<file path="config.mk">
export PLATFORM = ihp-sg13g2
export DESIGN_NAME = lcd_bus_arbiter_flat
export DESIGN_NICKNAME = d
export VERILOG_FILES = /design/src/rtl/lcd_bus_arbiter_pkg.sv /design/src/rtl/lcd_bus_arbiter_if.sv /design/src/rtl/lcd_bus_arbiter_rr_arbiter.sv /design/src/rtl/lcd_bus_arbiter.sv /design/src/flat_wrapper.sv
export SDC_FILE = /design/constraint.sdc
export NUM_CORES = 1
export LEC_CHECK = 0
export ABC_AREA = 1
export ABC_CLOCK_PERIOD_IN_PS = 1000
export BUFFER_PORTS_ARGS = -buffer_cell sg13g2_buf_1
export CAP_MARGIN = 20
export CORE_ASPECT_RATIO = 1.1
export CORE_MARGIN = 22
export CORE_UTILIZATION = 30
export CTS_CLUSTER_SIZE = 8
export DETAILED_ROUTE_END_ITERATION = 6
export SETUP_SLACK_MARGIN = 0.2
export SYNTH_ARGS = -nofsm -noshare
export SYNTH_HDL_FRONTEND = slang
export SYNTH_SLANG_ARGS = --single-unit
</file>
<file path="constraint.sdc">
create_clock -name clk -period 1 [get_ports clk]
set_input_delay 0.2 -clock clk [delete_from_list [all_inputs] [get_ports clk]]
set_output_delay 0.2 -clock clk [all_outputs]
set_load 0.02 [all_outputs]
</file>
<file path="src/rtl/lcd_bus_arbiter_pkg.sv">
// lcd_bus_arbiter_pkg: shared FSM states, LCD command codes and long-settle command detection
package lcd_bus_arbiter_pkg;

    typedef enum logic [2:0] {
        S_IDLE,
        S_HI_STB,
        S_HI_GAP,
        S_LO_STB,
        S_LO_GAP,
        S_WAIT
    } state_t;

    localparam logic [7:0] LCD_CMD_CLEAR = 8'h01;
    localparam logic [7:0] LCD_CMD_HOME  = 8'h02;

    // Clear/home style commands need the long settle time before the next byte
    function automatic logic is_long_cmd(input logic cmd_rs, input logic [7:0] cmd);
        return !cmd_rs && (cmd == LCD_CMD_CLEAR || cmd == LCD_CMD_HOME || cmd == 8'h03);
    endfunction

endpackage

</file>
<file path="src/rtl/lcd_bus_arbiter_if.sv">
// lcd_bus_arbiter_if: requester handshake and 4-bit LCD bus bundle
interface lcd_bus_arbiter_if #(
    parameter int NUM_REQ = 2
);
    logic [NUM_REQ-1:0]   req_valid;
    logic [NUM_REQ-1:0]   req_rs;
    logic [8*NUM_REQ-1:0] req_data;
    logic [NUM_REQ-1:0]   req_lock;
    logic [NUM_REQ-1:0]   req_ready;
    logic [NUM_REQ-1:0]   grant;
    logic                 busy;
    logic                 en;
    logic                 rs;
    logic [3:0]           data;

    modport master (
        output req_valid, req_rs, req_data, req_lock,
        input  req_ready, grant, busy, en, rs, data
    );

    modport slave (
        input  req_valid, req_rs, req_data, req_lock,
        output req_ready, grant, busy, en, rs, data
    );
endinterface

</file>
<file path="src/rtl/lcd_bus_arbiter_rr_arbiter.sv">
// lcd_rr_arbiter: round-robin pick of the first valid requester at/after a registered pointer
module lcd_rr_arbiter #(
    parameter int NUM_REQ = 2,
    parameter int IW      = 1
) (
    input  logic               clk,
    input  logic               reset,
    input  logic [NUM_REQ-1:0] valid,
    input  logic               advance,
    input  logic [IW-1:0]      last,
    output logic [NUM_REQ-1:0] pick,
    output logic [IW-1:0]      pick_idx,
    output logic               any
);
    logic [IW-1:0] ptr;
    logic [IW-1:0] k;

    // Pointer moves one past the owner that just released the bus
    always_ff @(posedge clk or posedge reset) begin
        if (reset)
            ptr <= '0;
        else if (advance)
            ptr <= (int'(last) == NUM_REQ - 1) ? '0 : last + 1'b1;
    end

    // Scan from the farthest offset down so the nearest valid requester wins
    always_comb begin
        pick_idx = '0;
        any      = 1'b0;
        k        = '0;
        for (int i = NUM_REQ - 1; i >= 0; i--) begin
            k = IW'((int'(ptr) + i) % NUM_REQ);
            if (valid[k]) begin
                pick_idx = k;
                any      = 1'b1;
            end
        end
        pick = NUM_REQ'(any) << pick_idx;
    end
endmodule

</file>
<file path="src/rtl/lcd_bus_arbiter.sv">
// lcd_bus_arbiter: shares a 4-bit HD44780 bus between byte requesters; LCD_ARB_LOCK_TIMEOUT_EN enables idle-lock timeout
module lcd_bus_arbiter
    import lcd_bus_arbiter_pkg::*;
#(
    parameter int NUM_REQ    = 2,
    parameter int SHORT_WAIT = 1,
    parameter int LONG_WAIT  = 2
`ifdef LCD_ARB_LOCK_TIMEOUT_EN
    ,
    parameter int LOCK_TIMEOUT = 8
`endif
) (
    input logic               clk,
    input logic               reset,
    lcd_bus_arbiter_if.slave  bus
);
    localparam int IW = (NUM_REQ > 2) ? 2 : 1;

    state_t             state, state_n;
    logic [NUM_REQ-1:0] grant_q;
    logic [IW-1:0]      gidx;
    logic               gvld;
    logic [3:0]         lo_q;
    logic [3:0]         data_q;
    logic               rs_q;
    logic               long_q;
    logic [7:0]         wcnt;
    int                 wait_len;
    logic               accept;
    logic               release_g;
    logic [7:0]         sel_byte;
    logic               sel_valid;
    logic               sel_lock;
    logic               sel_rs;
    logic [NUM_REQ-1:0] pick;
    logic [IW-1:0]      pick_idx;
    logic               pick_any;
    logic               tout;

    assign gvld      = |grant_q;
    assign sel_valid = bus.req_valid[gidx];
    assign sel_lock  = bus.req_lock[gidx];
    assign sel_rs    = bus.req_rs[gidx];
    assign wait_len  = long_q ? LONG_WAIT : SHORT_WAIT;

    // Byte lane of the current grantee
    always_comb begin
        sel_byte = '0;
        for (int i = 0; i < NUM_REQ; i++)
            if (gidx == IW'(i)) sel_byte = bus.req_data[8*i +: 8];
    end

    lcd_rr_arbiter #(.NUM_REQ(NUM_REQ), .IW(IW)) u_rr (
        .clk      (clk),
        .reset    (reset),
        .valid    (bus.req_valid),
        .advance  (release_g),
        .last     (gidx),
        .pick     (pick),
        .pick_idx (pick_idx),
        .any      (pick_any)
    );

`ifdef LCD_ARB_LOCK_TIMEOUT_EN
    logic [15:0] tcnt;
    assign tout = state == S_IDLE && gvld && !sel_valid && sel_lock && int'(tcnt) >= LOCK_TIMEOUT - 1;
    // Counts idle cycles a locked grantee holds the bus without offering a byte
    always_ff @(posedge clk or posedge reset) begin
        if (reset)
            tcnt <= '0;
        else
            tcnt <= (state == S_IDLE && gvld && !sel_valid && sel_lock && !tout) ? tcnt + 1'b1 : '0;
    end
`else
    assign tout = 1'b0;
`endif

    // FSM state register
    always_ff @(posedge clk or posedge reset) begin
        if (reset)
            state <= S_IDLE;
        else
            state <= state_n;
    end

    // Next state, accept and grant release; unlocked grantees release on every return to idle
    always_comb begin
        state_n   = state;
        accept    = 1'b0;
        release_g = 1'b0;
        case (state)
            S_IDLE: begin
                accept    = gvld && sel_valid;
                release_g = gvld && !sel_valid && (!sel_lock || tout);
                state_n   = accept ? S_HI_STB : S_IDLE;
            end
            S_HI_STB: state_n = S_HI_GAP;
            S_HI_GAP: state_n = S_LO_STB;
            S_LO_STB: state_n = S_LO_GAP;
            S_LO_GAP: state_n = (wait_len == 0) ? S_IDLE : S_WAIT;
            S_WAIT:   state_n = (int'(wcnt) >= wait_len - 1) ? S_IDLE : S_WAIT;
            default:  state_n = S_IDLE;
        endcase
        if (state != S_IDLE && state_n == S_IDLE) release_g = !sel_lock;
    end

    // Byte latch, nibble sequencing, settle counter and grant ownership
    always_ff @(posedge clk or posedge reset) begin
        if (reset) begin
            grant_q <= '0;
            gidx    <= '0;
            lo_q    <= '0;
            data_q  <= '0;
            rs_q    <= 1'b0;
            long_q  <= 1'b0;
            wcnt    <= '0;
        end else begin
            wcnt <= (state == S_WAIT) ? wcnt + 1'b1 : '0;
            if (accept) begin
                rs_q   <= sel_rs;
                data_q <= sel_byte[7:4];
                lo_q   <= sel_byte[3:0];
                long_q <= is_long_cmd(sel_rs, sel_byte);
            end
            if (state == S_HI_GAP) data_q <= lo_q;
            if (release_g)
                grant_q <= '0;
            else if (state == S_IDLE && !gvld && pick_any) begin
                grant_q <= pick;
                gidx    <= pick_idx;
            end
        end
    end

    assign bus.req_ready = accept ? grant_q : '0;
    assign bus.grant     = grant_q;
    assign bus.busy      = state != S_IDLE;
    assign bus.en        = state == S_HI_STB || state == S_LO_STB;
    assign bus.rs        = rs_q;
    assign bus.data      = data_q;
endmodule

</file>
<file path="src/flat_wrapper.sv">
// flat-port wrapper written by rule: the top's interface ports become plain ports
module lcd_bus_arbiter_flat import lcd_bus_arbiter_pkg::*;
#(
    parameter int NUM_REQ    = 2,
    parameter int SHORT_WAIT = 1,
    parameter int LONG_WAIT  = 2

)
  (clk, reset, bus_req_valid, bus_req_rs, bus_req_data, bus_req_lock, bus_req_ready, bus_grant, bus_busy, bus_en, bus_rs, bus_data);
  lcd_bus_arbiter_if #(.NUM_REQ(NUM_REQ)) bus_i ();
  input logic clk;
  input logic reset;
  input wire logic [$bits(bus_i.req_valid)-1:0] bus_req_valid;
  input wire logic [$bits(bus_i.req_rs)-1:0] bus_req_rs;
  input wire logic [$bits(bus_i.req_data)-1:0] bus_req_data;
  input wire logic [$bits(bus_i.req_lock)-1:0] bus_req_lock;
  output wire logic [$bits(bus_i.req_ready)-1:0] bus_req_ready;
  output wire logic [$bits(bus_i.grant)-1:0] bus_grant;
  output wire logic [$bits(bus_i.busy)-1:0] bus_busy;
  output wire logic [$bits(bus_i.en)-1:0] bus_en;
  output wire logic [$bits(bus_i.rs)-1:0] bus_rs;
  output wire logic [$bits(bus_i.data)-1:0] bus_data;
  assign bus_i.req_valid = bus_req_valid;
  assign bus_i.req_rs = bus_req_rs;
  assign bus_i.req_data = bus_req_data;
  assign bus_i.req_lock = bus_req_lock;
  assign bus_req_ready = bus_i.req_ready;
  assign bus_grant = bus_i.grant;
  assign bus_busy = bus_i.busy;
  assign bus_en = bus_i.en;
  assign bus_rs = bus_i.rs;
  assign bus_data = bus_i.data;
  lcd_bus_arbiter #(.NUM_REQ(NUM_REQ), .SHORT_WAIT(SHORT_WAIT), .LONG_WAIT(LONG_WAIT)) u_core (.clk(clk), .reset(reset), .bus(bus_i));
endmodule
</file>
Yosys cells after proc, flatten, opt, wreduce, memory -nomap -nowiden
Cells that the tools add are included.
{ "op_classes": {"reduce_logical": 22, "addsub": 4, "shift": 1, "muxes": 30, "eq_ne": 8, "n_lt_le_gt_ge": 4, "n_bitwise": 1} }
{ "ops": {"columns": ["cell", "count"], "rows": [
  ["9-bit by 32-bit greater-or-equal comparator with 1-bit output", 1],
  ["32-bit zero test", 1],
  ["32-bit by 2-bit subtractor with 32-bit output, second input constant", 1],
  ["1-bit two-way mux", 19],
  ["3-bit one-hot mux with 6 select lines", 1],
  ["8-bit by 2-bit equality test with 1-bit output, second input constant", 2],
  ["8-bit two-way mux", 2],
  ["8-bit by 1-bit adder with 8-bit output, second input constant", 1],
  ["8-bit by 1-bit equality test with 1-bit output, second input constant", 1],
  ["2-bit two-way mux", 4],
  ["4-bit two-way mux", 2],
  ["1-bit logical AND", 7],
  ["3-bit by 2-bit equality test with 1-bit output, second input constant", 2],
  ["3-bit equality test, second input constant", 2],
  ["3-bit zero test", 2],
  ["1-bit by 2-bit less-than comparator with 1-bit output, second input constant", 3],
  ["3-bit two-way mux", 2],
  ["1-bit zero test", 4],
  ["2-bit nonzero test", 2],
  ["3-bit by 1-bit equality test with 1-bit output, second input constant", 1],
  ["1-bit logical OR", 3],
  ["3-bit nonzero test", 1],
  ["1-bit adder, second input constant", 2],
  ["2-bit AND reduction", 1],
  ["other kinds (3)", 3]
]} }
{ "word_totals": {"regBits": 25, "elab_cells": 79, "in_bits": 24, "out_inout_bits": 11} }

Longest topological paths before layout
Gate-level depths: netlist (run 1).
{ "logic_depth": {"depth_word": 10, "mapped_depth": 13, "depth_no_buf": 12} }

By module
From an unflattened synthesis (run 1), not the netlist that was laid out.
{ "hier_totals": {"hier_cells": 170, "hier_area_um2": 2467.6} }
{ "modules_own_cells": {"columns": ["mod", "n_inst", "seq_area_each_um2", "cells_each", "area_each_um2"], "rows": [
  ["lcd_bus_arbiter", 1, 1175.7, 156, 2318.8],
  ["lcd_rr_arbiter", 1, 49.0, 14, 148.8]
]} }

Worst setup path after synthesis (run 1)
OpenSTA, ideal clock, no wires.
{ "synth_timing": {"kind": "reg2reg", "from": "register u_core.gidx", "to": "register u_core.u_rr.ptr", "period_less_slack_ns": 0.974, "path_buffers": 2, "t_required_ns": 0.881, "setup_time_ns": 0.119, "arrival_time_ns": 0.855, "setup_slack_ns": 0.026, "stages_incl_launch_ff": 14, "path_cell_list": "dfrbpq_1 -> buf_16 -> inv_8 -> nand2_2 -> nand2_2 -> nand3_1 -> buf_8 -> nand2_2 -> nor2_2 -> nand2_2 -> nand2_2 -> nand2_2 -> nand2_1 -> nand2_1"} }
{ "synth_between": {"elab_chain_len": 8, "elab_cells_between_ends": 17, "classes_between": "add/sub (1); mux (9); reduce/logical (7)"} }
{ "synth_rtl": {"columns": ["element", "line", "text"], "rows": [
  ["start, declared", "lcd_bus_arbiter.sv:21", "logic [IW-1:0] gidx;"],
  ["start signal, assigned", "lcd_bus_arbiter.sv:130", "gidx <= pick_idx;"],
  ["1-bit two-way mux (not written as such) (2 in series)", "lcd_bus_arbiter.sv:41", "assign sel_valid = bus.req_valid[gidx];"],
  ["1-bit logical AND", "lcd_bus_arbiter.sv:93", "accept = gvld && sel_valid;"],
  ["1-bit two-way mux", "lcd_bus_arbiter.sv:95", "state_n = accept ? S_HI_STB : S_IDLE;"],
  ["3-bit one-hot mux with 6 select lines", "lcd_bus_arbiter.sv:91", "case (state)"],
  ["3-bit zero test", "lcd_bus_arbiter.sv:104", "if (state != S_IDLE && state_n == S_IDLE) release_g = !sel_lock;"],
  ["1-bit logical AND", "lcd_bus_arbiter.sv:104", null],
  ["1-bit two-way mux", "lcd_bus_arbiter.sv:104", null],
  ["end signal, assigned", "lcd_bus_arbiter_rr_arbiter.sv:23", "ptr <= (int'(last) == NUM_REQ - 1) ? '0 : last + 1'b1;"],
  ["end, declared", "lcd_bus_arbiter_rr_arbiter.sv:15", "logic [IW-1:0] ptr;"]
]} }
Parallel ways exist; a longest one is shown, timed or not. The select of a mux whose other input is x is not followed.
A chain may end at the register's enable or synchronous reset.

Final worst setup path (run 1)
{ "layout_timing": {"from": "register u_core.gidx", "to": "output bus_req_ready[0]"} }
{ "layout_between": {"elab_chain_len": 5} }
{ "layout_rtl": {"columns": ["element", "line", "text"], "rows": [
  ["1-bit two-way mux (not written as such) (2 in series)", "lcd_bus_arbiter.sv:41", null],
  ["1-bit logical AND", "lcd_bus_arbiter.sv:93", null],
  ["1-bit two-way mux", "lcd_bus_arbiter.sv:91", null],
  ["2-bit two-way mux", "lcd_bus_arbiter.sv:135", "assign bus.req_ready = accept ? grant_q : '0;"],
  ["end, declared", "flat_wrapper.sv:17", "output wire logic [$bits(bus_i.req_ready)-1:0] bus_req_ready;"]
]} }
No other way between the ends. The select of a mux whose other input is x is not followed.

==> results of run 1 <==
[worst max-delay path, cell delays in order (launching register included)]
cell and delay [ns]:
dfrbpq_2 0.23, inv_8 0.04, nand2_2 0.04, nand2_2 0.04
and2_2 0.12, inv_4 0.03, nor2_2 0.04, buf_2 0.10
[synth_stat cells]
master	count	area share
dfrbpq_1	25	0.49
nand2_1	24	0.070
inv_1	21	0.046
nor2_1	19	0.055
o21ai_1	10	0.036
nand2b_1	9	0.033
nand2_2	8	0.035
nand3_1	8	0.029
mux2_2	7	0.056
nor3_1	6	0.022
a21oi_1	2	0.0073
and2_1	2	0.0073
buf_8	2	0.019
nor2_2	2	0.0087
nor2b_1	2	0.0073
nor2b_2	2	0.010
nor4_1	2	0.0087
a21o_1	1	0.0051
a22oi_1	1	0.0044
buf_16	1	0.018
buf_2	1	0.0036
inv_2	1	0.0029
inv_8	1	0.0073
nand4_1	1	0.0044
nor3_2	1	0.0066
xor2_1	1	0.0058
[stage by stage]
step	instance area, µm²	TNS (ns)	utilization	std cells
after detailed placement	2860	0	0.351	210
after floorplan	2540	0	-	160
after global routing	3620	-1.09	0.444	261
after global placement	2860	0	0.351	210
final	3620	-0.145	0.444	261
after CTS	3470	-0.113	0.425	253
[layout make-up]
| cell class | count | area [µm²] | share of cell area |
|---|---|---|---|
| inverter | 23 | 185 | 0.0511 |
| multi-input combinational | 108 | 1160 | 0.319 |
| timing repair buffer | 97 | 953 | 0.263 |
| clock inverter | 3 | 16.3 | 0.00451 |
| clock buffer | 5 | 72.6 | 0.0200 |
| sequential | 25 | 1240 | 0.342 |
[final timing paths]
path,endpoint,slack [ns],depth (start not counted)
max in group asynchronous,u_core.bus.rs,0.46,3
max,bus_req_ready[0],-0.04,7
max reg2reg,u_core.long_q,-0.02,7
min reg2reg,u_core.bus.rs,0.30,2
min in group clk,u_core.bus.rs,0.28,3
min,u_core.bus.grant[1],0.24,2
[kinds of logic after synthesis]
group	after synthesis
buffers and inverters	27
AOI/OAI and AO/OA	14
muxes	7
DFF	25
and+or+nand+nor	86
xor gates and xnor gates	1
[layer usage]
layer | wire (µm) | vias up | part of all wire
Metal5 | 0 | - | 0
Metal2 | 3150 | 558 | 0.59
Metal3 | 2140 | 21 | 0.40
Metal4 | 90 | 0 | 0.017
Metal1 | - | 728 | -
[repair_timing]
action                     CTS  global route
setup buffers               35             8
pin swaps                   20             9
hold buffers                 0             0
gates cloned                 0             0
gates resized for setup     49            19
hold endpoints to repair     0             0
setup endpoints to repair   25            28
[where the power goes]
group          internal, W  switching (W)  total, W
Sequential         0.00182       0.000131   0.00195
Clock             0.000194       0.000219  0.000413
Combinational      0.00107       0.000948   0.00202
Total              0.00308        0.00130   0.00438
[sequential cells by signal, summed over array words and instances, names as in the netlist]
| name | flops |
|---|---|
| u_core.wcnt | 8 |
| u_core.bus.data | 4 |
| u_core.lo_q | 4 |
| u_core.state | 3 |
| u_core.bus.grant | 2 |
| u_core.bus.rs | 1 |
| u_core.gidx | 1 |
| u_core.long_q | 1 |
| u_core.u_rr.ptr | 1 |
==> impl_metrics.ini, run 1 <==
[status]
status = complete, but fails checks
failed_checks = setup timing

[power_and_ir_drop]
pwr_density_cell_nw_per_um2 = 1210
vdd_drop_max_v = 0.00673
power_w = 0.00438
leakage_nw = 308

[layout]
fill_cells = 502
diodes = 0
final_cell_mix = buf_1 (71), nand2_2 (17), dfrbpq_1 (17)
final_common_cell = buf_1
nNetsFinal = 284
drive_above_1_share = 0.383
areaGrowthSynthToFinish_pct = 45.3

[floorplan]
num_io_pins = 35
dieArea_um2 = 18300
start_util = 0.305
rows = 25
tap_cells = 0
fp.dieH_um = 140
coreArea_um2 = 8160
die_x_um = 131

[grt]
grt_max_degree = 9
overflow = 0
grt.busiest_layer = Metal2
antenna_found_initial = 0
grt.metal3_usage = 0.0620
metal2_usage = 0.111
use_metal4 = 0
grt.total_usage = 0.0417
grt_pass1_vias = 1393
grt_pass1_wl_um = 8430

[synthesis]
synth_comb_area_leader = simple AND/OR/NAND/NOR gates
synth-xor-area-share = 0.00582
synthMuxAreaShare = 0.0560
netlist_instances = 160
synth-seq-area-share = 0.491
yosysUniqueCellTypes = 26
ys_ff_latch = 25
yosysWarningCount = 1
synth_nets = 184
netlist_area_um2 = 2490
synth_compound_area_frac = 0.0531
synth-simple-area-share = 0.297
synth_area_per_cell_um2 = 15.6

[sta]
whs_ns = 0.241
fmax_ghz = 0.962
drv_fanout = 0
post-route-min-period_ns = 1.04
setup_viol = 10
fin_skew_ns = 0.00190
setup_ws_ns = -0.0397
fin_crit_sh = 1.04
finalHoldViolations = 0
tightest_slew_ns = 0.231
rsz0062_at_grt = yes
relSlewSlack = 0.908
drv_slew = 0

[placed_design]
routabilityCongestion = 0.513
portBuffers = 34
place.detailed.hpwl_um = 3710
dpl_worst_slack_ns = 0.0210

[route]
drt-total-wl_um = 5370
dr_total_vias = 1307
ant_nets = 0
drt-vias-per-instance = 5.01
drcViolationCount = 0
dr.pass1.iters = 4
post_drt_wl_per_cell_um = 20.6
drt-initial-drc-count = 78

[worst_setup_path]
crit_path_start = u_core.gidx
cp.arrival_ns = 0.84
r2r-start = u_core.gidx
worstSetupStartpointType = flop
worstPathMaxFanout = 4
worstSetupPathType = reg -> out
critPathRequiredTime_ns = 0.80
critPathCaptureType = primary output

[hold_path]
hold_class = in -> async

[clocking]
path_clk_slew_ns = 0.05
cts_tree = done
clock_sinks = 25
clkLatencyLatePin_ns = 0.20
numCtsBuffers = 5
cts-root-buf = buf_4
h-tree-depth = 2
cts_max_path_buffers = 2

[flow_run]
drv_cap = 0
Power figures use the tool's default switching activity.
==> run 2, diff against run 1 <==
--- a/config.mk
+++ b/config.mk
@@ -17,4 +17,5 @@
 export SETUP_SLACK_MARGIN = 0.2
 export SYNTH_ARGS = -nofsm -noshare
 export SYNTH_HDL_FRONTEND = slang
+export SYNTH_HIERARCHICAL = 1
 export SYNTH_SLANG_ARGS = --single-unit
==> impl_metrics.ini, run 2 <==
[clocking]
clkLatencyLatePin_ns = 0.20
cts_tree = done
numCtsBuffers = 5
clock_sinks = 25
cts-root-buf = buf_4
h-tree-depth = 2
cts_max_path_buffers = 2
path_clk_slew_ns = 0.05

[power_and_ir_drop]
combPwrFrac = 0.444
vdd_drop_max_v = 0.0104
pwr_density_cell_nw_per_um2 = 1210
leakage_nw = 291
p_int_w = 0.00296
p_clk_frac = 0.101
switchingPower_w = 0.00122
p_sw_frac = 0.291
seqPwrFrac = 0.455

[floorplan]
tap_cells = 0
num_io_pins = 35
dieArea_um2 = 18200
die_x_um = 130
fp.dieH_um = 139
rows = 24
start_util = 0.317
coreArea_um2 = 7790

[synthesis]
yosys.area.top_type = dfrbpq_1
netlist_instances = 170
yosysWarningCount = 5
yosysUniqueCellTypes = 24
yosysMostFrequentCell = nand2_1
synth_commonest_cells = nand2_1 (29), dfrbpq_1 (25), inv_1 (22)
synth_area_per_cell_um2 = 14.5
netlist_area_um2 = 2470
ys_ff_latch = 25
netlist.area_leader.share = 0.496
synth_area_leaders = dfrbpq_1 (50%), nand2_1 (8.5%), inv_1 (4.9%), nor2_1 (4.7%), o21ai_1 (4.0%)
synth-seq-area-share = 0.496
synthFlopType = dfrbpq_1
synth_nets = 194

[sta]
post-route-min-period_ns = 1.06
relSlewSlack = 0.943
tightest_slew_ns = 0.142
rsz0062_at_grt = yes
drv_slew = 0
fin_skew_ns = 0.00637
drv_fanout = 0
setup_viol = 4
finalHoldViolations = 0
setup_ws_ns = -0.0589
fin_crit_sh = 1.06
fmax_ghz = 0.944

[route]
dr_total_vias = 1241
drcViolationCount = 0
drt-total-wl_um = 5150
wl_metal3_um = 2200
ant_nets = 0
drt-vias-per-instance = 4.96
post_drt_wl_per_cell_um = 20.6
drt-initial-drc-count = 31
metal4WireLength_um = 4
wl_metal2_um = 2940
dr.pass1.iters = 4

[grt]
grt_pass1_wl_um = 8110
overflow = 0
grt_max_degree = 9
grt_pass1_vias = 1320
grt.total_usage = 0.0398
antenna_found_initial = 0

[worst_setup_path]
r2r_slack_ns = -0.05
worstSetupStartpointType = flop
worstSetupPathType = reg -> out
worstPathMaxFanout = 3
cp.arrival_ns = 0.86
critPathRequiredTime_ns = 0.80
critPathCaptureType = primary output

[placed_design]
place.detailed.hpwl_um = 3950
place_area_um2 = 2890
dp_cells = 223
dpl_worst_slack_ns = -0.0254
routabilityCongestion = 0.559
portBuffers = 34

[layout]
top_register = u_core/wcnt
final_cell_mix = buf_1 (55), inv_1 (22), nand2_1 (20)
areaGrowthSynthToFinish_pct = 40.5
diodes = 0
instances_no_fill = 250
post-route-cell-area_um2 = 3470
largest_reg_flops = 8
nNetsFinal = 273
final_common_cell = buf_1
drive_above_1_share = 0.328
fill_cells = 482

[flow_run]
drv_cap = 0

[status]
failed_checks = setup timing
status = complete, but fails checks

[hold_path]
hold_class = in -> async
run 2: cell types whose count changed after synthesis, sizes merged, moves of 2 or more:
cell,delta
nand2b,-4
a21oi,+9
mux2,-3
nor3,+2
inv,+4
nand3,+2
run 2: metrics by stage:
step                utilization  hold WS (ns)  TNS, ns  power, W
detailed placement        0.371         0.273  -0.0515   0.00320
floorplan                     -         0.257        0   0.00278
global placement          0.371         0.268        0   0.00318
CTS                       0.428         0.206   -0.108   0.00401
finish                    0.445         0.210   -0.168   0.00418
global route              0.445         0.197   -0.847   0.00442
run 2: kinds of logic after synthesis:
family          synth area share
simple gates               0.293
flops                      0.496
buf+inv                   0.0912
compound gates            0.0904
mux                       0.0294
run 2: path summary, 6_finish.rpt:
kind / from / end / depth (start not counted)
setup / recovery: u_core/state[0] / bus_req_ready[0] / 6
hold / removal: reset / u_core/u_rr/ptr / 2
setup reg to reg: u_core/state[0] / u_core/u_rr/ptr / 12
hold reg to reg: u_core/wcnt[0] / u_core/wcnt[0] / 1
max in group asynchronous: reset / u_core/bus.data[2] / 3
min in group clk: bus_req_data[1] / u_core/lo_q[1] / 3
run 2: cell type report:
class                      count  area, µm²  share of cell area
clock buffer                   5       72.6              0.0209
inverter                      27        161              0.0466
clock inverter                 3       16.3             0.00471
sequential                    25       1240               0.357
timing repair buffer          77        822               0.237
multi-input combinational    113       1160               0.334
run 2: metal layers:
layer   vias up  share of wire  track usage
Metal5        -              0            0
Metal4        0        0.00078            0
Metal3        2           0.43       0.0618
Metal2      520           0.57        0.103
Metal1      719              -            -
run 2: critical path: stages (launching register included):
cell	delay, ns
dfrbpq_2	0.20
nor2_2	0.07
nand2_2	0.06
nor2_2	0.07
nand2_2	0.09
nor2b_2	0.06
buf_2	0.11
run 2: repair_timing:
item | in CTS | in global routing
cloned | 0 | 0
endpoints found under the setup margin | 23 | 31
hold buffers | 0 | 0
pin swaps | 17 | 8
setup buffers | 15 | 4
resized for setup | 43 | 18
run 2: power by group through the flow:
| stage | sequential (W) | combinational [W] | clock [W] |
|---|---|---|---|
| 3_3_place_gp | 0.00191 | 0.00127 | 0 |
| 2_1_floorplan | 0.00197 | 0.000809 | 0 |
| 6_report | 0.00190 | 0.00186 | 0.000423 |
| 5_1_grt | 0.00192 | 0.00203 | 0.000475 |
| 3_5_place_dp | 0.00191 | 0.00129 | 0 |
| 4_1_cts | 0.00190 | 0.00168 | 0.000431 |
==> run 3, diff against run 2 <==
--- a/config.mk
+++ b/config.mk
@@ -12,6 +12,7 @@
 export CORE_ASPECT_RATIO = 1.1
 export CORE_MARGIN = 22
 export CORE_UTILIZATION = 30
+export CTS_BUF_LIST = sg13g2_buf_8
 export CTS_CLUSTER_SIZE = 8
 export DETAILED_ROUTE_END_ITERATION = 6
 export SETUP_SLACK_MARGIN = 0.2
==> impl_metrics.ini, run 3 (synthesis gave the netlist of run 2 again) <==
[clocking]
clkLatencyLatePin_ns = 0.14
clock_sinks = 25
cts-root-buf = buf_8
h-tree-depth = 2
numCtsBuffers = 5
cts_max_path_buffers = 2
path_clk_slew_ns = 0.03
cts_tree = done

[worst_setup_path]
worstPathMaxFanout = 2
worst_path_most_repeated_cell = nand2_2
worstSetupStartpointType = flop
cp_slowest_cell = dfrbpq_2
critPathRequiredTime_ns = 1.03
slowest_delay_ns = 0.19
worstSetupPathType = reg -> reg
critPathCaptureType = flop
cp.arrival_ns = 1.04
worstPathCellList = nor2_2 -> nand2_2 -> nor2_2 -> buf_2 -> a21oi_2 -> nand3_1 -> nand2_2 -> and2_2 -> inv_2 -> nand2_2 -> nand2_1

[grt]
overflow = 0
grt_pass1_wl_um = 7950
grt_max_degree = 9
antenna_found_initial = 0
grt.total_usage = 0.0390
grt_pass1_vias = 1305

[route]
drt-initial-drc-count = 62
drt-vias-per-instance = 5.08
dr.pass1.iters = 4
wl_metal2_um = 2970
dr_total_vias = 1264
wl_metal3_um = 2150
metal4WireLength_um = 29
drcViolationCount = 0
post_drt_wl_per_cell_um = 20.7
ant_nets = 0
drt-total-wl_um = 5150

[placed_design]
place.detailed.hpwl_um = 3950
portBuffers = 34
dpl_worst_slack_ns = -0.0254
routabilityCongestion = 0.559
place_area_um2 = 2890

[layout]
nNetsFinal = 272
diodes = 0
final_cell_mix = buf_1 (54), nand2_1 (23), inv_1 (21)
fill_cells = 480
post-route-cell-area_um2 = 3430
areaGrowthSynthToFinish_pct = 39.2
largest_reg_flops = 8
top_register = u_core/wcnt
drive_above_1_share = 0.305
final_common_cell = buf_1
post-route-util = 0.441

[sta]
relSlewSlack = 0.942
whs_ns = 0.266
fmax_ghz = 0.990
fin_skew_ns = 0.00319
finalHoldViolations = 0
tightest_slew_ns = 0.145
drv_fanout = 0
setup_viol = 3
rsz0062_at_grt = yes
drv_slew = 0
fin_crit_sh = 1.01
post-route-min-period_ns = 1.01
setup_ws_ns = -0.0102

[power_and_ir_drop]
power_w = 0.00428
vdd_drop_max_v = 0.0121
pwr_density_cell_nw_per_um2 = 1250
leakage_nw = 294

[floorplan]
coreArea_um2 = 7790
die_x_um = 130
dieArea_um2 = 18200
tap_cells = 0
start_util = 0.317
rows = 24
fp.dieH_um = 139
num_io_pins = 35

[status]
status = complete, but fails checks
failed_checks = setup timing

[hold_path]
hold_class = in -> async

[flow_run]
drv_cap = 0
[run 3: changes by cell type in the layout (fill, tap and decap cells not counted), moves of 2 or more]
cell / delta
buf_2: +3
buf_4: -6
buf_8: +4
nand2_1: +3
nand2_2: -3
nor3_1: +2
nor3_2: -2
[run 3: per-layer routing]
| metal | global-route usage | part of all wire |
|---|---|---|
| Metal5 | 0 | 0 |
| Metal3 | 0.0624 | 0.42 |
| Metal4 | 0 | 0.0056 |
| Metal2 | 0.0982 | 0.58 |
[run 3: layout make-up]
cell class | instances | area (µm²) | area share
Clock buffer | 5 | 118 | 0.0343
Sequential cell | 25 | 1240 | 0.360
Clock inverter | 3 | 16.3 | 0.00475
Multi-Input combinational cell | 113 | 1130 | 0.329
Timing Repair Buffer | 76 | 758 | 0.221
Inverter | 27 | 178 | 0.0518
[run 3: final timing paths]
path                                      start            endpoint  slack [ns]  cells past startpoint
worst max-delay path            u_core/state[2]     u_core/u_rr/ptr       -0.01                     11
worst min-delay path                      reset     u_core/u_rr/ptr        0.27                      2
worst max register to register  u_core/state[2]     u_core/u_rr/ptr       -0.01                     11
worst min register to register   u_core/wcnt[0]      u_core/wcnt[0]        0.27                      1
max in group asynchronous                 reset  u_core/bus.data[2]        0.45                      3
min in group clk                 u_core/wcnt[0]      u_core/wcnt[0]        0.27                      1
[run 3: critical path, delay by kind of cell, from the launching register on]
family	cells	cell delay (ns)
AO/OA/AOI/OAI	1	0.07
flip-flops	1	0.19
buffers and inverters	2	0.13
AND/OR/NAND/NOR	8	0.52
[run 3: power by group]
group	internal, W	switching [W]	total (W)
sequential	0.00180	0.000118	0.00191
clock	0.000378	0.000251	0.000630
combinational	0.000881	0.000859	0.00174
[run 3: what timing repair did]
action | 4_1_cts | 5_1_grt
setup buffers | 12 | 6
resized for setup | 22 | 31
hold buffers | 0 | 0
pin swaps | 8 | 11
endpoints found under the setup margin | 20 | 30
hold endpoints to repair | 0 | 0
[run 3: through the flow]
stage,std cells,TNS [ns]
after global routing,249,-0.485
after detailed placement,223,-0.0515
after CTS,243,0
after floorplan,170,0
after global placement,223,0
final,249,-0.0210
